File: src/rtl/spy_delay_monitor.sv
// spy_delay_monitor
// -----------------
// Measures the propagation delay of a monitored combinational path. Each trial
// holds the path input low for SETTLE cycles, then launches a rising edge and
// counts clock cycles until the synchronized path output differs from the
// value it had just before the launch. 2^TRIALS_LOG2 trial counts are summed.
// The truncated average is compared with a golden delay. A deviation beyond
// TOL raises trojan_flag.
//
// Ports
//   clk          in   single clock
//   rst          in   asynchronous, active-high reset
//   start        in   one-cycle pulse that begins a run (accepted only in IDLE)
//   golden       in   expected average delay in cycles, latched at start
//   path_out     in   monitored path output (asynchronous, synchronized here)
//   launch       out  registered drive of the monitored path input
//   busy         out  high while a run is in progress
//   done         out  one-cycle pulse at run end
//   trojan_flag  out  average deviates from golden by more than TOL
//   timeout_err  out  a trial saw no response within TIMEOUT cycles
//   delay_avg    out  last average delay
module spy_delay_monitor #(
    parameter int CNT_W       = 8,
    parameter int TRIALS_LOG2 = 2,
    parameter int SETTLE      = 16,
    parameter int TIMEOUT     = 200,
    parameter int TOL         = 2
) (
    input  logic             clk,
    input  logic             rst,
    input  logic             start,
    input  logic [CNT_W-1:0] golden,
    input  logic             path_out,
    output logic             launch,
    output logic             busy,
    output logic             done,
    output logic             trojan_flag,
    output logic             timeout_err,
    output logic [CNT_W-1:0] delay_avg
);

    localparam int ACC_W  = CNT_W + TRIALS_LOG2;
    localparam int TIDX_W = (TRIALS_LOG2 > 0) ? TRIALS_LOG2 : 1;
    localparam int SET_W  = (SETTLE > 1) ? $clog2(SETTLE) : 1;

    localparam logic [SET_W-1:0]  LAST_SETTLE = SET_W'(SETTLE - 1);
    localparam logic [SET_W-1:0]  SET_ONE     = SET_W'(1'b1);
    localparam logic [CNT_W-1:0]  CNT_ONE     = CNT_W'(1'b1);
    localparam logic [CNT_W-1:0]  TIMEOUT_C   = CNT_W'(TIMEOUT);
    localparam logic [CNT_W-1:0]  TOL_C       = CNT_W'(TOL);
    localparam logic [TIDX_W-1:0] TIDX_ONE    = TIDX_W'(1'b1);
    localparam logic [TIDX_W-1:0] LAST_TRIAL  = TIDX_W'((1 << TRIALS_LOG2) - 1);

    typedef enum logic [1:0] {
        S_IDLE    = 2'd0,
        S_PREP    = 2'd1,
        S_MEASURE = 2'd2,
        S_FINISH  = 2'd3
    } state_t;

    state_t              r_state;
    state_t              w_next;
    logic                r_sync1;
    logic                r_sync2;
    logic                r_baseline;
    logic [SET_W-1:0]    r_prep_cnt;
    logic [CNT_W-1:0]    r_cnt;
    logic [ACC_W-1:0]    r_acc;
    logic [TIDX_W-1:0]   r_trial;
    logic [CNT_W-1:0]    r_golden;
    logic                r_launch;
    logic                r_busy;
    logic                r_done;
    logic                r_trojan;
    logic                r_timeout;
    logic [CNT_W-1:0]    r_avg;

    logic                w_hit;
    logic                w_settled;
    logic                w_last_trial;
    logic                w_timeout;
    logic [ACC_W-1:0]    w_acc_sum;
    logic [CNT_W-1:0]    w_avg;
    logic [CNT_W-1:0]    w_diff;
    logic                w_flag;

    // Detection compares against the pre-launch level, so inverting paths work too.
    assign w_hit        = (r_sync2 != r_baseline);
    assign w_settled    = (r_prep_cnt == LAST_SETTLE);
    assign w_last_trial = (r_trial == LAST_TRIAL);
    assign w_timeout    = !w_hit && (r_cnt == TIMEOUT_C);
    // The sum includes the count being recorded this cycle, so the final
    // average can be registered on the same edge that leaves MEASURE.
    assign w_acc_sum    = r_acc + ACC_W'(r_cnt);
    assign w_avg        = CNT_W'(w_acc_sum >> TRIALS_LOG2);
    assign w_diff       = (w_avg > r_golden) ? (w_avg - r_golden) : (r_golden - w_avg);
    assign w_flag       = (w_diff > TOL_C);

    assign launch      = r_launch;
    assign busy        = r_busy;
    assign done        = r_done;
    assign trojan_flag = r_trojan;
    assign timeout_err = r_timeout;
    assign delay_avg   = r_avg;

    // FSM state register.
    always_ff @(posedge clk or posedge rst) begin
        if (rst) begin
            r_state <= S_IDLE;
        end else begin
            r_state <= w_next;
        end
    end

    // FSM next-state logic.
    always_comb begin
        w_next = r_state;
        case (r_state)
            S_IDLE: begin
                if (start) begin
                    w_next = S_PREP;
                end else begin
                    w_next = S_IDLE;
                end
            end
            S_PREP: begin
                if (w_settled) begin
                    w_next = S_MEASURE;
                end else begin
                    w_next = S_PREP;
                end
            end
            S_MEASURE: begin
                if (w_hit) begin
                    if (w_last_trial) begin
                        w_next = S_FINISH;
                    end else begin
                        w_next = S_PREP;
                    end
                end else if (w_timeout) begin
                    w_next = S_FINISH;
                end else begin
                    w_next = S_MEASURE;
                end
            end
            S_FINISH: begin
                w_next = S_IDLE;
            end
            default: begin
                w_next = S_IDLE;
            end
        endcase
    end

    // Synchronizer, datapath and registered outputs.
    always_ff @(posedge clk or posedge rst) begin
        if (rst) begin
            r_sync1    <= 1'b0;
            r_sync2    <= 1'b0;
            r_baseline <= 1'b0;
            r_prep_cnt <= '0;
            r_cnt      <= '0;
            r_acc      <= '0;
            r_trial    <= '0;
            r_golden   <= '0;
            r_launch   <= 1'b0;
            r_busy     <= 1'b0;
            r_done     <= 1'b0;
            r_trojan   <= 1'b0;
            r_timeout  <= 1'b0;
            r_avg      <= '0;
        end else begin
            r_sync1  <= path_out;
            r_sync2  <= r_sync1;
            // Outputs are decoded from the next state so they line up with it.
            r_launch <= (w_next == S_MEASURE);
            r_busy   <= (w_next == S_PREP) || (w_next == S_MEASURE);
            r_done   <= (w_next == S_FINISH);
            case (r_state)
                S_IDLE: begin
                    if (start) begin
                        r_golden   <= golden;
                        r_acc      <= '0;
                        r_trial    <= '0;
                        r_prep_cnt <= '0;
                        r_trojan   <= 1'b0;
                        r_timeout  <= 1'b0;
                        r_avg      <= '0;
                    end
                end
                S_PREP: begin
                    if (w_settled) begin
                        r_baseline <= r_sync2;
                        r_cnt      <= '0;
                    end else begin
                        r_prep_cnt <= r_prep_cnt + SET_ONE;
                    end
                end
                S_MEASURE: begin
                    r_cnt <= r_cnt + CNT_ONE;
                    if (w_hit) begin
                        r_acc      <= w_acc_sum;
                        r_prep_cnt <= '0;
                        if (w_last_trial) begin
                            r_avg    <= w_avg;
                            r_trojan <= w_flag;
                        end else begin
                            r_trial <= r_trial + TIDX_ONE;
                        end
                    end else if (w_timeout) begin
                        r_timeout <= 1'b1;
                    end
                end
                default: begin
                end
            endcase
        end
    end

endmodule
File: config.mk
export PLATFORM = ihp-sg13g2
export DESIGN_NAME = spy_delay_monitor
export DESIGN_NICKNAME = d
export VERILOG_FILES = /design/src/rtl/spy_delay_monitor.sv
export SDC_FILE = /design/constraint.sdc
export NUM_CORES = 1
export LEC_CHECK = 0
export BUFFER_PORTS_ARGS = -buffer_cell sg13g2_buf_2
export CAP_MARGIN = 20
export CORE_MARGIN = 30
export CORE_UTILIZATION = 65
export CTS_CLUSTER_DIAMETER = 80
export DETAILED_ROUTE_END_ITERATION = 6
export PLACE_DENSITY = 0.95
export SLEW_MARGIN = 10
export SYNTH_ARGS = -nofsm -noshare
export SYNTH_HDL_FRONTEND = slang
export SYNTH_SLANG_ARGS = --single-unit
File: constraint.sdc
create_clock -name clk -period 6.3 [get_ports clk]
set_input_delay 1.26 -clock clk [delete_from_list [all_inputs] [get_ports clk]]
set_output_delay 1.26 -clock clk [all_outputs]
set_load 0.05 [all_outputs]
==> results.md, run 1 <==
* Worst Slack Setup Final at just over 3 ns
* DR WL Metal4 at 1.02 mm
* Routing usage on Metal3 at 8.98%
* Wire per inst at between 20 and 30 µm
* Max-fanout violation count at 0
* GRT Max-Usage Layer: Metal2
* Final GP Congestion at 0.502
* Vias in the first global route at 3071
* DIE WIDTH at 159 µm
* Sequential share of the synthesized area at about two fifths
* First-pass GRT wire length at between 15 and 20 mm
* Worst stage delay on the critical path at 0.35 ns
* Post-detailed-placement half-perimeter wirelength at 9.21 mm
* Die Ht at 159 µm
* Synth top area share at 38.3%
* Max Fclk at just over 0.3 GHz
* Max clock buf depth at 2
* Initial DRC count at 388
* Metal2 Routed Length at 5.98 mm
* Flops & latches, synth at 50
* Crit share post-route at 51.5%
* Initial Utilization at 65.9%
* Max Cap Viol at 0
* Core ar. at 0.00972 mm²
* Critical-path top delay cell: a221oi_1
* Leak pwr at 237 nW
* Final Hold Fails at 0
* Syn Nets at 452
* Post-synth top area cell: dfrbpq_1
* Antenna violations before repair at 0
* Worst hold path class: flop to flop
* CP Depth at 16
* Min-delay src: r_sync1
* # DRC at 0
* R2R setup slack at 3.05 ns
* Clock slew at reported path FFs at 0.05 ns
* Final setup fails at 0
* CTS tree: built
* Nets at roughly 480
* N_diodes at 0
* Post-CTS Setup Repair Bufs at 0
* Relative slew slack at 77.3%
* CP startpoint kind: flop
* TritonCTS Buffers at 9
* Gr ovfl total at 0
* Fill count at 463
* 1st-pass router iterations at 4
* WP buf/inv at 1
* Final count of pins violating max slew at 0
* Post-Syn Area at 0.00640 mm²
* Pin count of the biggest net entering global routing at 9
* CTS resizes at 0
* Maximum fanout along the worst path at 7
* Core Rows at 26
* CP top delay family: compound AO/OA/AOI/OAI gates
* Post-synth top flop: dfrbpq_1
* Status: finished clean
* Final min period at 3.25 ns
* TAP cells at 0
* Metal4 usage at 0.577%
* Share of cells above drive strength 1 at 8.76%
* Arr. time, crit path at 3.36 ns
* Setup TNS at 0 ns
* Syn. warnings at 1
* Via density at 7.04
* Reg2reg end: trojan_flag
* Instance count of the mapped netlist at 440
* Worst clock skew at about 0.0060 ns
* CTS sink count at 50
* Routed WL at 11.9 mm
* Worst-Skew Late Latency at 0.23 ns
* Pwr dens at 153 mW/mm²
* Top cells by area, synth: dfrbpq_1 (38%), o21ai_1 (7.5%), nor2_1 (4.8%), xnor2_1 (4.5%), nand2_1 (3.9%)
* Reg2Reg Depth at 16
* Worst ir drop on vdd at 0.00205 V
* Critical Path Sink: trojan_flag
* Via count at 3294
* I/O Pins at 25
* Post-CTS Hold Buffers at 0
* Total die area at 0.0254 mm²
* GR Util Metal2 at 16.3%
* Synth unique cells at 34
* Port buffer count at 24
* H-tree depth at 3
* CP Capture Type: flop
* Critical Path, Cell by Cell: buf_1, a21oi_1, a221oi_1, a22oi_1, xnor2_1, a22oi_1, o21ai_1, nand2_2, a221oi_1, a21oi_2, o21ai_1, nand3_1, a22oi_1, xnor2_1, o21ai_1, nand3_1
* RSZ-0062 raised after global routing: false
* Metal3 wire length at 4.86 mm
* Synthesis-to-layout area growth at 1.59%
* Setup CP Type: flop to flop
* DP Worst Slack at 3.14 ns
* Worst Tran Pin Value at 0.568 ns
* Total track usage at 6.23%
* CP required at 6.41 ns
* Worst Setup SP: r_cnt[2]
* Post-DRT Antenna Nets at 0
* Syn Area/Cell at 14.6 µm²
* Crit Reg-Reg Startpoint: r_cnt[2]
* Clock tree root buffer cell: buf_4
==> power by group <==
| part | internal (mW) | switching (mW) |
|---|---|---|
| Sequential | 0.519 | 0.0450 |
| Clock | 0.0556 | 0.0733 |
| Combinational | 0.117 | 0.183 |
| Total | 0.692 | 0.301 |
==> cell usage in the layout, fill, tap and decap left out <==
cell type	n
mux2_1	11
or2_1	4
nand2_2	4
nor4_1	4
o21ai_1	53
nand3_1	24
nand2b_1	11
xnor2_1	20
dfrbpq_1	50
inv_1	30
a221oi_1	9
nand2_1	34
nor2_1	42
or3_1	5
a21o_1	18
buf_4	9
a21oi_2	2
and4_1	1
and3_1	8
a21oi_1	26
and2_1	10
nand4_1	6
xor2_1	8
buf_1	22
inv_2	1
nor2b_1	2
a22oi_1	8
or4_1	2
mux2_2	1
nand3b_1	3
buf_2	24
nor3_1	16
==> flip-flops by register name, indices dropped and copies added (netlist names) <==
register	flops
r_state	2
timeout_err	1
r_sync1	1
r_acc	10
trojan_flag	1
r_baseline	1
delay_avg	8
r_trial	2
r_cnt	8
done	1
busy	1
launch	1
r_prep_cnt	4
r_sync2	1
r_golden	8
==> routing by layer <==
metal   vias up  part of all wire, %
Metal2     1506                   50
Metal5        -                    0
Metal1     1608                    -
Metal3      180                   41
Metal4        0                  8.6
==> cells by family (layout without fill, tap and decap cells) <==
family | after synthesis | count (layout) | synth area share (%)
AND/OR/NAND/NOR | 176 | 176 | 24.3
AO/OA/AOI/OAI | 116 | 116 | 18.6
buffers and inverters | 58 | 86 | 9.01
flip-flops | 50 | 50 | 38.3
XOR/XNOR | 28 | 28 | 6.35
multiplexers | 12 | 12 | 3.43
==> worst min-delay path by stage <==
stage | to | slack (ns) | cells past startpoint
5_1_grt | r_sync2 | 0.21 | 0
2_1_floorplan | r_sync2 | 0.18 | 0
6_report | r_sync2 | 0.20 | 0
3_3_place_gp | r_sync2 | 0.18 | 0
4_1_cts | r_sync2 | 0.20 | 0
3_5_place_dp | r_sync2 | 0.18 | 0
==> synthesized netlist by cell type (9+ instances only) <==
cell type	number
nor2_1	42
mux2_1	11
and2_1	10
nand3_1	24
inv_1	24
dfrbpq_1	50
o21ai_1	53
nand2b_1	11
nor3_1	16
xnor2_1	20
a21oi_1	26
nand2_1	34
buf_1	17
a21o_1	18
a221oi_1	9
==> stage by stage <==
stage | power, mW | instance area, µm² | instances | util, % | hold slack (ns)
detailed placement | 0.861 | 6340 | 453 | 65.3 | 0.184
finish | 0.993 | 6500 | 468 | 66.9 | 0.198
global route | 1.04 | 6500 | 468 | 66.9 | 0.208
CTS | 0.987 | 6500 | 468 | 66.9 | 0.198
global placement | 0.844 | 6340 | 453 | 65.3 | 0.184
floorplan | 0.816 | 6400 | 440 | - | 0.184
==> worst register-to-register path: stages, from the launching register on <==
cell      delay (ns)
dfrbpq_1        0.23
buf_1           0.17
a21oi_1         0.12
a221oi_1        0.35
a22oi_1         0.30
xnor2_1         0.27
a22oi_1         0.15
o21ai_1         0.21
nand2_2         0.10
a221oi_1        0.30
a21oi_2         0.14
o21ai_1         0.24
nand3_1         0.15
a22oi_1         0.13
xnor2_1         0.09
o21ai_1         0.10
nand3_1         0.07
==> layout make-up <==
type                       count  area [µm²]  share of cell area, %
multi-input combinational    332        3380                   51.9
sequential                    50        2450                   37.7
inverter                      25         138                   2.12
clock inverter                 6        32.7                  0.502
timing repair buffer          46         377                   5.80
clock buffer                   9         131                   2.01
Power figures use the tool's default switching activity.
==> inputs of run 2 (changes only) <==
--- a/config.mk
+++ b/config.mk
@@ -8,10 +8,10 @@
 export BUFFER_PORTS_ARGS = -buffer_cell sg13g2_buf_2
 export CAP_MARGIN = 20
 export CORE_MARGIN = 30
-export CORE_UTILIZATION = 65
+export CORE_UTILIZATION = 61
 export CTS_CLUSTER_DIAMETER = 80
 export DETAILED_ROUTE_END_ITERATION = 6
-export PLACE_DENSITY = 0.95
+export PLACE_DENSITY = 0.93
 export SLEW_MARGIN = 10
 export SYNTH_ARGS = -nofsm -noshare
 export SYNTH_HDL_FRONTEND = slang
==> constraint.sdc (replaced) <==
create_clock -name clk -period 3.01 [get_ports clk]
set_input_delay 0.602 -clock clk [delete_from_list [all_inputs] [get_ports clk]]
set_output_delay 0.602 -clock clk [all_outputs]
set_load 0.05 [all_outputs]
==> run 2 against run 1 <==
Worst setup slack got worse by 2.8 ns; total power rose by 110%; global-route usage rose by 0.13 points; sequential power rose by 110%; clock skew rose by 0.0029 ns; wire length rose by 3.3%; die area rose by 4.1%; via count rose by 2.0%; worst hold slack got worse by 0.0030 ns; fmax rose by 16%; first-iteration DRC count fell by 35%.
==> results.md, run 2 (synthesis results as in run 1) <==
* Status: finished clean (unchanged)
* Vias in the first global route at 3136 (was 3071)
* # DRC at 0 (unchanged)
* Worst Slack Setup Final at 0.206 ns (was 3.05 ns)
* Max Cap Viol at 0 (unchanged)
* Initial Utilization at 61.7% (was 65.9%)
* N_diodes at 0 (unchanged)
* Worst ir drop on vdd at 0.00296 V (was 0.00205 V)
* Worst Tran Pin Value at 0.592 ns (was 0.568 ns)
* Final setup fails at 0 (unchanged)
* Final Hold Fails at 0 (unchanged)
* Total die area at 0.0264 mm² (was 0.0254 mm²)
* Max Fclk at 0.357 GHz (was 0.308 GHz)
* Final count of pins violating max slew at 0 (unchanged)
* Routed WL at 12.3 mm (was 11.9 mm)
* Largest register FFs at 10 (unchanged)
* Max clock buf depth at 2 (unchanged)
* Post-DRT Antenna Nets at 0 (unchanged)
* CTS tree: built (unchanged)
* Most frequent cells in the layout: o21ai_1 (53), dfrbpq_1 (50), nor2_1 (41), nand2_1 (34), buf_1 (31) (was o21ai_1 (53), dfrbpq_1 (50), nor2_1 (42), nand2_1 (34), inv_1 (30))
* Via count at 3361 (was 3294)
* TritonCTS Buffers at 9 (unchanged)
* Worst hold path class: flop to flop (unchanged)
* Die Ht at 162 µm (was 159 µm)
* Final GP Congestion at 0.505 (was 0.502)
* Final min period at 2.80 ns (was 3.25 ns)
* CP Capture Type: flop (unchanged)
* Post-layout util at 63.4% (was 66.9%)
* Worst clock skew at 0.00893 ns (was 0.00604 ns)
* Fin area at 0.00658 mm² (was 0.00650 mm²)
* Core Rows at 27 (was 26)
* Core ar. at 0.0104 mm² (was 0.00972 mm²)
* Nets at 486 (was 476)
* H-tree depth at 3 (unchanged)
* Post-detailed-placement half-perimeter wirelength at 9.43 mm (was 9.21 mm)
* Total track usage at 6.36% (was 6.23%)
* Setup TNS at 0 ns (unchanged)
* Via density at 7.03 (was 7.04)
* Gr ovfl total at 0 (unchanged)
* Max-fanout violation count at 0 (unchanged)
* DP Worst Slack at 0.227 ns (was 3.14 ns)
* TAP cells at 0 (unchanged)
* Antenna violations before repair at 0 (unchanged)
* Initial DRC count at 253 (was 388)
* Worst-Skew Late Latency at 0.24 ns (was 0.23 ns)
* Leak pwr at 273 nW (was 237 nW)
* Relative slew slack at 76.4% (was 77.3%)
* Arr. time, crit path at 2.92 ns (was 3.36 ns)
* Wire per inst at 25.6 µm (was 25.3 µm)
* Synthesis-to-layout area growth at 2.81% (was 1.59%)
* Clock slew at reported path FFs at 0.05 ns (about the same)
* Crit share post-route at 93.1% (was 51.5%)
* Share of cells above drive strength 1 at 9.00% (was 8.76%)
* Pin count of the biggest net entering global routing at 9 (unchanged)
* I/O Pins at 25 (unchanged)
* Placed cell area at 0.00636 mm² (was 0.00634 mm²)
* Maximum fanout along the worst path at 7 (unchanged)
* CP startpoint kind: flop (unchanged)
* Most common cell after layout, fill and taps aside: o21ai_1 (unchanged)
* DIE WIDTH at 162 µm (was 159 µm)
* CTS sink count at 50 (unchanged)
* CP required at 3.12 ns (was 6.41 ns)
* Post-CTS Hold Buffers at 0 (unchanged)
* First-pass GRT wire length at 19.5 mm (was 18.7 mm)
* Pwr dens at 316 mW/mm² (was 153 mW/mm²)
* Clock tree root buffer cell: buf_4 (unchanged)
* Port buffer count at 24 (unchanged)
* 1st-pass router iterations at 4 (unchanged)
* Setup CP Type: flop to flop (unchanged)
* Biggest register: r_acc (unchanged)
* Power Total at 2.08 mW (was 0.993 mW)
-- run 2: cell types whose count changed in the layout (fill, tap and decap cells not counted), sizes merged --
cell and change:
buf +10
-- run 2: metal layers --
layer   global-route usage (%)  up-vias  routed length, µm
Metal1                       -     1629                  -
Metal2                    17.3     1534               6400
Metal3                    8.80      194               4810
Metal4                   0.309        4               1010
Metal5                       0        -                 40
-- run 2: path summary, 6_finish.rpt --
path | startpoint | depth (start not counted) | slack, ns | end
min in group asynchronous | rst | 2 | 0.70 | r_acc[0]
worst min-delay path | r_sync1 | 0 | 0.19 | r_sync2
worst max-delay path | r_acc[0] | 18 | 0.21 | trojan_flag
worst min register to register | r_sync1 | 0 | 0.19 | r_sync2
max in group asynchronous | rst | 5 | 1.60 | delay_avg[3]
worst max register to register | r_acc[0] | 18 | 0.21 | trojan_flag
-- run 2: repair_timing --
item	in CTS	in global routing
setup buffers	0	7
gates resized for setup	0	1
endpoints found under the hold margin	0	0
endpoints found under the setup margin	0	1
-- run 2: critical path, stage by stage (launching register included) --
cell and delay [ns]:
dfrbpq_1 0.25, nand3_1 0.16, a221oi_1 0.20, buf_1 0.17, xor2_1 0.24, buf_1 0.13, nand2_2 0.08, a22oi_1 0.13
o21ai_1 0.16, a221oi_1 0.17, a221oi_1 0.07, buf_2 0.12, nor2_1 0.11, o21ai_1 0.17, a21o_1 0.15, a22oi_1 0.09
xnor2_1 0.10, o21ai_1 0.10, nand3_1 0.07
-- run 2: metrics by stage --
stage,std cells,hold WS (ns)
finish,478,0.195
global route,478,0.203
CTS,471,0.199
detailed placement,456,0.189
global placement,456,0.187
floorplan,440,0.184
-- run 2: cell type report --
class / instances / area (µm²)
Fill cell: 523 / 3800
Clock inverter: 6 / 32.7
Sequential cell: 50 / 2450
Clock buffer: 9 / 131
Inverter: 25 / 138
Timing Repair Buffer: 56 / 452
Multi-Input combinational cell: 332 / 3380
-- run 2: power by group --
part / total [mW] / switching (mW) / internal (mW)
registers: 1.19 / 0.0993 / 1.09
clock network: 0.273 / 0.156 / 0.117
logic: 0.619 / 0.372 / 0.247
